### src/rtl/adc_sample_packer.sv
// Averages blocks of 2^DECIM_LOG2 three-channel ADC sample sets and writes each
// block as a two-word pair into an Avalon-MM FIFO, counting blocks lost to backpressure.
module adc_sample_packer #(
  parameter int DECIM_LOG2 = 2
) (
  input  logic        clk_50,
  input  logic        reset_n,
  input  logic        enable,
  input  logic [11:0] reading0,
  input  logic [11:0] reading1,
  input  logic [11:0] reading2,
  input  logic        reading_valid,
  output logic [31:0] fifo_in_writedata,
  output logic        fifo_in_write,
  input  logic        fifo_in_waitrequest,
  output logic [15:0] drop_count,
  output logic        busy
);

  localparam int AW = 12 + DECIM_LOG2;
  localparam int CW = (DECIM_LOG2 > 0) ? DECIM_LOG2 : 1;
  localparam logic [CW-1:0] CNT_LAST = CW'((1 << DECIM_LOG2) - 1);

  typedef enum logic [1:0] {ACCUM, WR0, WR1} state_e;

  state_e        state_q;
  logic [AW-1:0] acc0_q, acc1_q, acc2_q;
  logic [AW-1:0] acc0_d, acc1_d, acc2_d;
  logic [CW-1:0] cnt_q;
  logic [11:0]   avg0_d, avg1_d, avg2_d;
  logic [11:0]   avg2_q;
  logic [3:0]    seq_q;
  logic [31:0]   wdata_q;
  logic          write_q;
  logic          busy_q;
  logic [15:0]   drop_q;
  logic          sampleTaken;
  logic          blockDone;
  logic          writeAccepted;

  // The completing sample is folded into the sums before the shift.
  always_comb begin
    acc0_d        = acc0_q + AW'(reading0);
    acc1_d        = acc1_q + AW'(reading1);
    acc2_d        = acc2_q + AW'(reading2);
    avg0_d        = 12'(acc0_d >> DECIM_LOG2);
    avg1_d        = 12'(acc1_d >> DECIM_LOG2);
    avg2_d        = 12'(acc2_d >> DECIM_LOG2);
    sampleTaken   = enable & reading_valid;
    blockDone     = sampleTaken & (cnt_q == CNT_LAST);
    writeAccepted = write_q & ~fifo_in_waitrequest;
  end

  always_ff @(posedge clk_50 or negedge reset_n) begin
    if (!reset_n) begin
      acc0_q <= '0;
      acc1_q <= '0;
      acc2_q <= '0;
      cnt_q  <= '0;
    end else if (!enable || blockDone) begin
      acc0_q <= '0;
      acc1_q <= '0;
      acc2_q <= '0;
      cnt_q  <= '0;
    end else if (reading_valid) begin
      acc0_q <= acc0_d;
      acc1_q <= acc1_d;
      acc2_q <= acc2_d;
      cnt_q  <= cnt_q + CW'(1);
    end
  end

  // Accumulation never pauses, so a block finishing outside ACCUM has nowhere to go.
  always_ff @(posedge clk_50 or negedge reset_n) begin
    if (!reset_n) begin
      state_q <= ACCUM;
      avg2_q  <= '0;
      seq_q   <= '0;
      wdata_q <= '0;
      write_q <= 1'b0;
      busy_q  <= 1'b0;
      drop_q  <= '0;
    end else begin
      if (blockDone && state_q != ACCUM && drop_q != 16'hFFFF) begin
        drop_q <= drop_q + 16'd1;
      end
      case (state_q)
        ACCUM: begin
          if (blockDone) begin
            avg2_q  <= avg2_d;
            wdata_q <= {4'hA, seq_q, avg1_d, avg0_d};
            write_q <= 1'b1;
            busy_q  <= 1'b1;
            state_q <= WR0;
          end
        end
        WR0: begin
          if (writeAccepted) begin
            wdata_q <= {4'h5, seq_q, 12'h000, avg2_q};
            state_q <= WR1;
          end
        end
        WR1: begin
          if (writeAccepted) begin
            wdata_q <= '0;
            write_q <= 1'b0;
            busy_q  <= 1'b0;
            seq_q   <= seq_q + 4'd1;
            state_q <= ACCUM;
          end
        end
        default: begin
          write_q <= 1'b0;
          busy_q  <= 1'b0;
          state_q <= ACCUM;
        end
      endcase
    end
  end

  assign fifo_in_writedata = wdata_q;
  assign fifo_in_write     = write_q;
  assign drop_count        = drop_q;
  assign busy              = busy_q;

endmodule

### config.mk
export PLATFORM = asap7
export DESIGN_NAME = adc_sample_packer
export DESIGN_NICKNAME = d
export VERILOG_FILES = /design/src/rtl/adc_sample_packer.sv
export SDC_FILE = /design/constraint.sdc
export NUM_CORES = 1
export LEC_CHECK = 0
export ABC_AREA = 1
export BUFFER_PORTS_ARGS = -buffer_cell BUFx2_ASAP7_75t_R
export CAP_MARGIN = 20
export CORE_MARGIN = 0.5
export CORE_UTILIZATION = 55
export CORNER = BC
export CTS_BUF_LIST = BUFx8_ASAP7_75t_R
export DETAILED_ROUTE_END_ITERATION = 8
export HOLD_SLACK_MARGIN = 8.0
export PLACE_DENSITY = 0.78
export SLEW_MARGIN = 0
export SYNTH_ARGS = -nofsm -noshare
export SYNTH_HDL_FRONTEND = slang
export SYNTH_SLANG_ARGS = --single-unit
### constraint.sdc
# times in ps, capacitances in fF
create_clock -name clk_50 -period 210 [get_ports clk_50]
set_input_delay 52.5 -clock clk_50 [delete_from_list [all_inputs] [get_ports clk_50]]
set_output_delay 52.5 -clock clk_50 [all_outputs]
set_load 0.5 [all_outputs]
==> flow_summary.toml, run 1 <==
[outcome]
status = "finished, final reports clean"

[routing]
first_pass_iters = 4
drt-initial-drc-count = 94
remaining_drc_errors = 0
num_vias = 7860
avgViaCountPerCell = 6.39
wirelength_mm = 2.03
antenna_left = 0
routedWlPerCell_um = 1.65

[timing]
slew_viol_final = 0
min_period_over_period_pct = 99.5
worst_slew_pin_slew_ps = 82.7
fin_hold_ws_ps = 18.8
fmax_mhz = 4790
setup_viol = 0
rsz0062_at_grt = "true"
finClkSkew_ps = 3.82
post-route-min-period_ps = 209
finalHoldViolCount = 0
max_slew_margin_pct = 74.2

[worst_setup_path]
critPathMaxStageDelay_ps = 44
cp.required_ps = 239
cp_max_fo = 3
crit_family = "flip-flops"
endpoint_kind = "register"
crit_arrival_ps = 238
r2r_slack_ps = 1
rr_startpoint = "acc1_q[0]"
startpoint_type = "register"
critPathBufInv = 3
critical_path.cell_chain = "INVx1 -> NAND2x1 -> INVx2 -> FAx1 -> INVx1 -> NAND3x1 -> AOI21x1 -> AOI21x1 -> XOR2x2 -> AO22x1"
path_class = "reg -> reg"
rr_endpoint = "acc1_q[6]"
reg2reg_depth = 10
slowest_stage = "DFFASRHQNx1"

[synthesis]
synth.distinct_cells = 38
yosys.area.top_type = "DFFASRHQNx1"
synth_common_cells = "166 x INVx1, 119 x NAND2x1, 109 x DFFASRHQNx1"
synth.yosys.seq_area_share_pct = 36.9
ys_top_cells_by_area = "DFFASRHQNx1 37%, NAND2x1 9.3%, OAI21x1 7.1%"
yosys_warnings = 1
synth_top_cell_area_share_pct = 36.9
synth.most_common_cell = "INVx1"
synth_ff_type = "DFFASRHQNx1"
synth_area_um2 = 112
ys_ff_latch = 109
post_synth.cell_area_avg_um2 = 0.132
syn_inst = 849
synth_async_sr_flop_share_pct = 100

[clock_network]
clockBufferDepth = 2
cts_root_buffer = "BUFx8"
cts-buffers-inserted = 9
htreeDepth = 3
insertion_delay_ps = 43
clock_sinks = 109
cts-hold-fix-buffers = 0
clk_pin_slew_ps = 15
cts_tree = "done"

[power]
switchingPower_w = 0.00129
power_frac_seq_pct = 33.3
total_power_w = 0.00328
p_int_w = 0.00199
p_leak_nw = 74.0
p_clk_share_pct = 15.9
peakVddDrop_mv = 7.76
comb_power_share_pct = 50.8
sw_frac_of_total_pct = 39.4
pwr_density_cell_nw_per_um2 = 24200

[placed_design]
place.gp.congestion = 0.564
place_hpwl_mm = 1.67
place.port_buffers = 90

[global_routing]
grt_pass1_wl_mm = 3.38
grt_max_degree = 36
grt_usage_pct = 11.2
gr-total-overflow = 0
grt_pass1_vias = 7415

[finish]
fin_nets = 1166
area_growth_pct = 21.0
utilization_pct = 68.0
drive_gt1_share_pct = 29.5
diodes = 0

[floorplan]
rows = 52
die_w_um = 15.3
core_area_um2 = 199
die_y_um = 15.3
die_area_um2 = 233
start_util_pct = 56.2
ios = 91

[hold_path]
hold_path.class = "in -> async"

[job]
cap_viol_max_count = 0
==> area by class of cell <==
| class | count | area [um^2] |
|---|---|---|
| well taps | 104 | 3.03 |
| clock inverters | 6 | 0.758 |
| inverters | 174 | 7.89 |
| flip-flops and latches | 109 | 41.3 |
| fillers | 1079 | 63.9 |
| tie cells | 109 | 4.77 |
| clock buffers | 10 | 1.75 |
| repair buffers | 172 | 14.4 |
| multi-input cells | 547 | 61.5 |
==> sequential cells by signal, summed over array words and instances (netlist names) <==
register and flops:
fifo_in_writedata 30, acc1_q 14, cnt_q 2, drop_count 16
busy 1, acc0_q 14, seq_q 4, avg2_q 12
acc2_q 14, state_q 2
==> cell families (layout without fill, tap and decap cells) <==
kind of cell	Yosys count	in the layout	synth area share [%]
other	1	109	0.0391
and+or+nand+nor	265	265	22.2
xor gates and xnor gates	76	76	10.9
AOI/OAI and AO/OA	202	202	21.1
DFF	109	109	36.9
buffers and inverters	192	362	8.18
adders and majority gates	4	4	0.664
==> cell usage in the layout (no fill, tap or decap), types with 5 or more instances in the layout <==
cell,count
AND3x1,7
AOI21x1,60
NOR2x1,86
XOR2x2,44
TIEHIx1,109
OA22x2,5
AO22x1,8
INVx1,163
BUFx6f,12
OAI22x1,12
AO32x1,13
OAI21x1,68
NAND2x1,119
BUFx8,10
AND2x2,30
OA21x2,6
AO21x1,23
XNOR2x2,31
BUFx3,70
BUFx2,90
INVx2,10
DFFASRHQNx1,109
==> how the worst max path moves through the flow <==
stage / start / to / slack [ps] / cells past startpoint
6_report: acc1_q[0] / acc1_q[6] / 1 / 10
5_1_grt: acc2_q[0] / acc2_q[6] / -7 / 11
4_1_cts: acc2_q[0] / acc2_q[6] / 0.6 / 11
3_5_place_dp: reading1[0] / fifo_in_writedata[16] / -17 / 10
3_3_place_gp: reading1[0] / fifo_in_writedata[16] / -16 / 10
2_1_floorplan: reading2[0] / acc2_q[13] / 0.6 / 11
==> worst register-to-register path: stages, from the launching register on <==
cell         delay, ps
DFFASRHQNx1         44
INVx1                9
NAND2x1             14
INVx2                9
FAx1                28
INVx1               15
NAND3x1             12
AOI21x1             12
AOI21x1             11
XOR2x2              26
AO22x1              16
==> per-stage QoR <==
stage	setup WS (ps)	area (um^2)	std cells	setup TNS, ps
floorplan	0.644	117	957	0
global placement	-15.6	133	1211	-304
detailed placement	-16.5	133	1211	-340
CTS	0.565	135	1228	0
global route	-6.53	135	1231	-49.8
finish	1.12	135	1231	0
==> power by group through the flow <==
stage          logic [W]  registers (W)  clock network, W
2_1_floorplan    0.00126        0.00109                 0
3_3_place_gp     0.00164        0.00110                 0
3_5_place_dp     0.00165        0.00111                 0
4_1_cts          0.00166        0.00109          0.000527
5_1_grt          0.00174        0.00110          0.000548
6_report         0.00166        0.00109          0.000523
==> routing by layer <==
| metal | part of all wire (%) | GRT usage (%) | routed length [um] |
|---|---|---|---|
| M2 | 38 | 27.8 | 768 |
| M4 | 9.5 | 1.62 | 194 |
| M7 | 0 | 0 | 0 |
| M3 | 50 | 23.0 | 1030 |
| M6 | 0 | 0 | 0 |
| M5 | 2.2 | 2.46 | 45 |
==> what timing repair did <==
item	CTS	global route
gates cloned	0	0
hold endpoints to repair	0	0
gates resized for setup	1	1
setup endpoints to repair	4	16
setup buffers	1	3
pin swaps	1	9
No activity file was read; power rests on OpenSTA's default activity.
==> run 2: changes to the inputs <==
Settings changed: ABC_AREA 1 to not set, CORE_MARGIN 0.5 to 1.5.
==> flow_summary.toml, run 2 <==
[clock_network]
clock_sinks = 109
cts-hold-fix-buffers = 0
clockBufferDepth = 2
cts_root_buffer = "BUFx8"
cts_tree = "done"
clk_pin_slew_ps = 17
insertion_delay_ps = 44
htreeDepth = 3
cts-buffers-inserted = 9

[finish]
area_growth_pct = 27.9
seqCellArea_um2 = 41.3
drive_gt1_share_pct = 46.5
layout_commonest_cell = "BUFx3"
multiInputGateArea_um2 = 58.1
largest_reg_flops = 30
fillers = 1020
final_cell_mix = "144 x BUFx3, 119 x INVx1, 109 x DFFASRHQNx1, 109 x TIEHIx1, 90 x BUFx2"
fin_area_um2 = 136
fin_nets = 1127
diodes = 0

[worst_setup_path]
rr_startpoint = "acc0_q[0]"
slowest_stage = "DFFASRHQNx1"
path_class = "reg -> reg"
critical_path.startpoint = "acc0_q[0]"
startpoint_type = "register"
crit_family = "compound AO/OA/AOI/OAI gates"
critPathMaxStageDelay_ps = 44
cp_max_fo = 3
critPathBufInv = 3
critical_path.cell_chain = "INVx1 -> AND2x2 -> FAx1 -> INVx1 -> OA211x2 -> OA31x2 -> OA211x2 -> NOR2x2 -> BUFx3 -> AND3x1 -> OR3x1"
crit_arrival_ps = 273
endpoint_kind = "register"
cp.required_ps = 238

[routing]
avgViaCountPerCell = 6.78
first_pass_iters = 4
wirelength_mm = 2.19
drt-initial-drc-count = 205
antenna_left = 0
remaining_drc_errors = 0
num_vias = 8051
routedWlPerCell_um = 1.84

[synthesis]
synth_ff_type = "DFFASRHQNx1"
synth_area_um2 = 106
ys_ff_latch = 109
synth_top_cell_area_share_pct = 38.9
synth_common_cells = "121 x INVx1, 109 x DFFASRHQNx1, 65 x XNOR2x2"
yosys_warnings = 1
synth.distinct_cells = 41
synth_async_sr_flop_share_pct = 100
yosys.area.top_type = "DFFASRHQNx1"
post_synth.cell_area_avg_um2 = 0.143
ys_top_cells_by_area = "DFFASRHQNx1 39%, XNOR2x2 9.8%, INVx1 5.0%"
synth.most_common_cell = "INVx1"
synth.yosys.seq_area_share_pct = 38.9
syn_inst = 741

[power]
p_leak_nw = 82.0
peakVddDrop_mv = 5.80
pwr_density_cell_nw_per_um2 = 20500

[global_routing]
grt_max_degree = 61
gr-total-overflow = 0
grt_pass1_vias = 7390
grt_usage_pct = 9.43
grt_pass1_wl_mm = 3.56

[floorplan]
die_w_um = 16.9
rows = 51
die_area_um2 = 285
start_util_pct = 55.6
ios = 91
core_area_um2 = 191
die_y_um = 16.9

[timing]
slew_viol_final = 0
worst_slew_pin_slew_ps = 96.5
setup_slack_ps = -35.1
rsz0062_at_grt = "true"
post-route-min-period_ps = 245
fin_hold_ws_ps = 25.3
max_slew_margin_pct = 69.8
finalHoldViolCount = 0
finClkSkew_ps = 4.08
fmax_mhz = 4080
min_period_over_period_pct = 117
setup_viol = 62

[outcome]
status = "finished with violations"
violations = "setup timing"

[job]
cap_viol_max_count = 0

[placed_design]
place.gp.congestion = 0.574
dpl_cell_area_um2 = 132
place.port_buffers = 90
place_hpwl_mm = 1.71

[hold_path]
hold_path.class = "in -> async"
-- run 2: changes by cell type after synthesis, sizes merged, moves of 25 or more --
| cell | previous run | this run |
|---|---|---|
| OAI21 | 68 | 26 |
| NOR2 | 90 | 13 |
| XOR2 | 45 | 7 |
| XNOR2 | 31 | 69 |
| OR3 | 1 | 27 |
| AND3 | 8 | 33 |
| INV | 174 | 121 |
| NAND2 | 123 | 21 |
| AOI21 | 60 | 9 |
-- run 2: repair_timing --
action                                  4_1_cts  5_1_grt
gates cloned                                  0        0
setup buffers                                14        6
endpoints found under the setup margin       64       68
resized for setup                             3        4
pin swaps                                    46       25
-- run 2: worst register-to-register path, delay by kind of cell (launching register included) --
kind,cells,stage delay (ps)
flip-flops,1,44
adder cells (fa/ha/maj),1,27
buffers and inverters,3,33
AO/OA/AOI/OAI,3,74
AND/OR/NAND/NOR,4,53
-- run 2: logic make-up after synthesis --
logic type,count (synthesis),synth area share (%)
xor gates and xnor gates,76,11.5
and+or+nand+nor,194,17.1
adders and majority gates,14,1.94
DFF,109,38.9
other,1,0.0412
AOI/OAI and AO/OA,200,23.7
buffers and inverters,147,6.77
-- run 2: per-stage QoR --
stage	TNS, ps	utilization (%)	worst slack, ps	instances	power, W
after floorplan	-958	-	-40.6	849	0.00190
after global placement	-1809	69.0	-46.7	1156	0.00230
after detailed placement	-1936	69.0	-47.9	1156	0.00231
after CTS	-1076	70.7	-34.3	1183	0.00279
after global routing	-1502	71.0	-42.8	1188	0.00288
final	-1154	71.0	-35.1	1188	0.00279
-- run 2: layout make-up --
type                            instances  share of cell area, %
Tie cell                              109                   3.51
Clock inverter                          5                  0.258
Timing Repair Buffer                  249                   15.7
Clock buffer                            9                   1.16
Inverter                              121                   3.93
Tap cell                              102                   2.19
Multi-Input combinational cell        484                   42.8
Sequential cell                       109                   30.4
-- run 2: routing by layer --
metal	vias up	wire (um)	global-route usage, %
M7	-	0	0
M6	0	0	0
M5	0	55	2.04
M4	71	228	1.88
M3	487	1120	20.0
M2	4412	789	21.8
M1	3081	-	-
-- run 2: final timing paths --
check                                        end  slack (ps)  depth (start not counted)
setup / recovery                      acc0_q[10]         -35                         11
hold / removal             fifo_in_writedata[20]          25                          2
setup reg to reg                      acc0_q[10]         -35                         11
hold reg to reg            fifo_in_writedata[25]          38                          1
max in group asynchronous              acc0_q[6]         153                          2
min in group clk_50                    acc2_q[1]          32                          3
-- run 2: report_power, final --
group	switching, W	total (W)	internal [W]
Combinational	0.000570	0.00133	0.000761
Sequential	0.000129	0.000989	0.000859
Clock	0.000263	0.000469	0.000206
Total	0.000963	0.00279	0.00183
==> run 3: changes to the inputs <==
Settings changed: CAP_MARGIN 20 to 30, CORE_ASPECT_RATIO set to 1.25, CORE_MARGIN 1.5 to 0.75.
==> flow_summary.toml, run 3 (same netlist as run 2, synthesis figures left out) <==
[outcome]
status = "finished with violations"
violations = "setup timing"

[worst_setup_path]
cp.required_ps = 249
critPathBufInv = 2
slowest_stage = "DFFASRHQNx1"
crit_arrival_ps = 286
endpoint_kind = "register"
path_class = "reg -> reg"
critical_path.cell_chain = "INVx1 -> AND2x2 -> FAx1 -> INVx1 -> OA211x2 -> OA31x2 -> OA211x2 -> NOR2x2 -> XNOR2x2 -> AO222x2"
cp_max_fo = 3
critPathMaxStageDelay_ps = 44
startpoint_type = "register"
crit_family = "compound AO/OA/AOI/OAI gates"
r2r_slack_ps = -37

[timing]
rsz0062_at_grt = "true"
worst_slew_pin_slew_ps = 195
slew_viol_final = 0
setup_viol = 57
post-route-min-period_ps = 247
min_period_over_period_pct = 118
finClkSkew_ps = 4.23
max_slew_margin_pct = 39.0
setup_slack_ps = -37.1
finalHoldViolCount = 0
fmax_mhz = 4050

[global_routing]
use_m4_pct = 2.22
grt.busiest_layer = "M3"
grt_pass1_wl_mm = 3.50
grt_use_m3_pct = 26.0
m2_usage_pct = 24.4
gr-total-overflow = 0
grt_pass1_vias = 7590
grt_usage_pct = 11.4
grt_max_degree = 77

[power]
pwr_density_cell_nw_per_um2 = 20800
p_leak_nw = 82.2
peakVddDrop_mv = 6.25

[floorplan]
die_area_um2 = 237
rows = 57
die_y_um = 17.0
die_w_um = 13.9
ios = 91
start_util_pct = 55.5
core_area_um2 = 191

[routing]
remaining_drc_errors = 0
num_vias = 8057
wirelength_mm = 2.12
antenna_left = 0
first_pass_iters = 4
drt-initial-drc-count = 188
avgViaCountPerCell = 6.68
routedWlPerCell_um = 1.76

[finish]
final_cell_mix = "152 x BUFx3, 117 x INVx1, 109 x DFFASRHQNx1, 109 x TIEHIx1, 90 x BUFx2"
area_growth_pct = 28.8
fin_nets = 1131
utilization_pct = 71.5
fillers = 999
multiInputGateArea_um2 = 58.1
instances_no_fill = 1206
fin_area_um2 = 137
diodes = 0
drive_gt1_share_pct = 47.2
largest_reg_flops = 30
seqCellArea_um2 = 41.3
layout_commonest_cell = "BUFx3"

[placed_design]
place.port_buffers = 90
dpl_cell_area_um2 = 132
place_hpwl_mm = 1.64
dp_cells = 1168
dp_slack_ps = -51.2
place.gp.congestion = 0.571

[clock_network]
insertion_delay_ps = 44
cts_tree = "done"
clk_pin_slew_ps = 17
cts-hold-fix-buffers = 0
clockBufferDepth = 2
cts_root_buffer = "BUFx8"
clock_sinks = 109
htreeDepth = 3
cts-buffers-inserted = 9

[job]
cap_viol_max_count = 0

[hold_path]
hold_path.class = "in -> async"
run 3: cell type report:
cell class,count,area share [%]
Inverter,121,3.93
Clock inverter,7,0.587
Tie cell,109,3.49
Tap cell,114,2.43
Multi-Input combinational cell,484,42.5
Clock buffer,9,1.15
Timing Repair Buffer,253,15.7
Sequential cell,109,30.2
run 3: worst register-to-register path, stage delays in order, from the launching register on:
cell	delay, ps
DFFASRHQNx1	44
INVx1	10
AND2x2	17
FAx1	26
INVx1	9
OA211x2	29
OA31x2	20
OA211x2	26
NOR2x2	9
XNOR2x2	25
AO222x2	27
run 3: where the power goes:
group	switching [W]	internal, W
registers	0.000128	0.000860
clock network	0.000292	0.000215
logic	0.000573	0.000769
total	0.000993	0.00184
run 3: metal layers:
layer,up-vias,part of all wire (%),wire (um)
M1,3091,-,-
M2,4458,34,722
M3,450,54,1150
M4,58,9.3,197
M5,0,2.3,49
M6,0,0,0
M7,-,0,0
run 3: repair_timing:
item                       in CTS  in global routing
setup buffers                  18                  6
setup endpoints to repair      58                 66
gates resized for setup         5                  5
pin swaps                      50                 18
run 3: worst paths after layout:
| check | start | end | cells past startpoint |
|---|---|---|---|
| max | acc0_q[0] | fifo_in_writedata[8] | 10 |
| min | reset_n | acc0_q[1] | 2 |
| max reg2reg | acc0_q[0] | fifo_in_writedata[8] | 10 |
| min reg2reg | fifo_in_writedata[27] | fifo_in_writedata[27] | 1 |
| max in group asynchronous | reset_n | acc0_q[7] | 2 |
| min in group clk_50 | reading0[1] | acc0_q[1] | 3 |
run 3: stage by stage:
| step | TNS (ps) | total power (W) | hold slack, ps |
|---|---|---|---|
| floorplan | -958 | 0.00190 | 35.6 |
| global placement | -1723 | 0.00228 | 37.9 |
| detailed placement | -1806 | 0.00230 | 38.2 |
| CTS | -940 | 0.00282 | 26.3 |
| global route | -1424 | 0.00293 | 14.9 |
| finish | -1014 | 0.00284 | 14.6 |
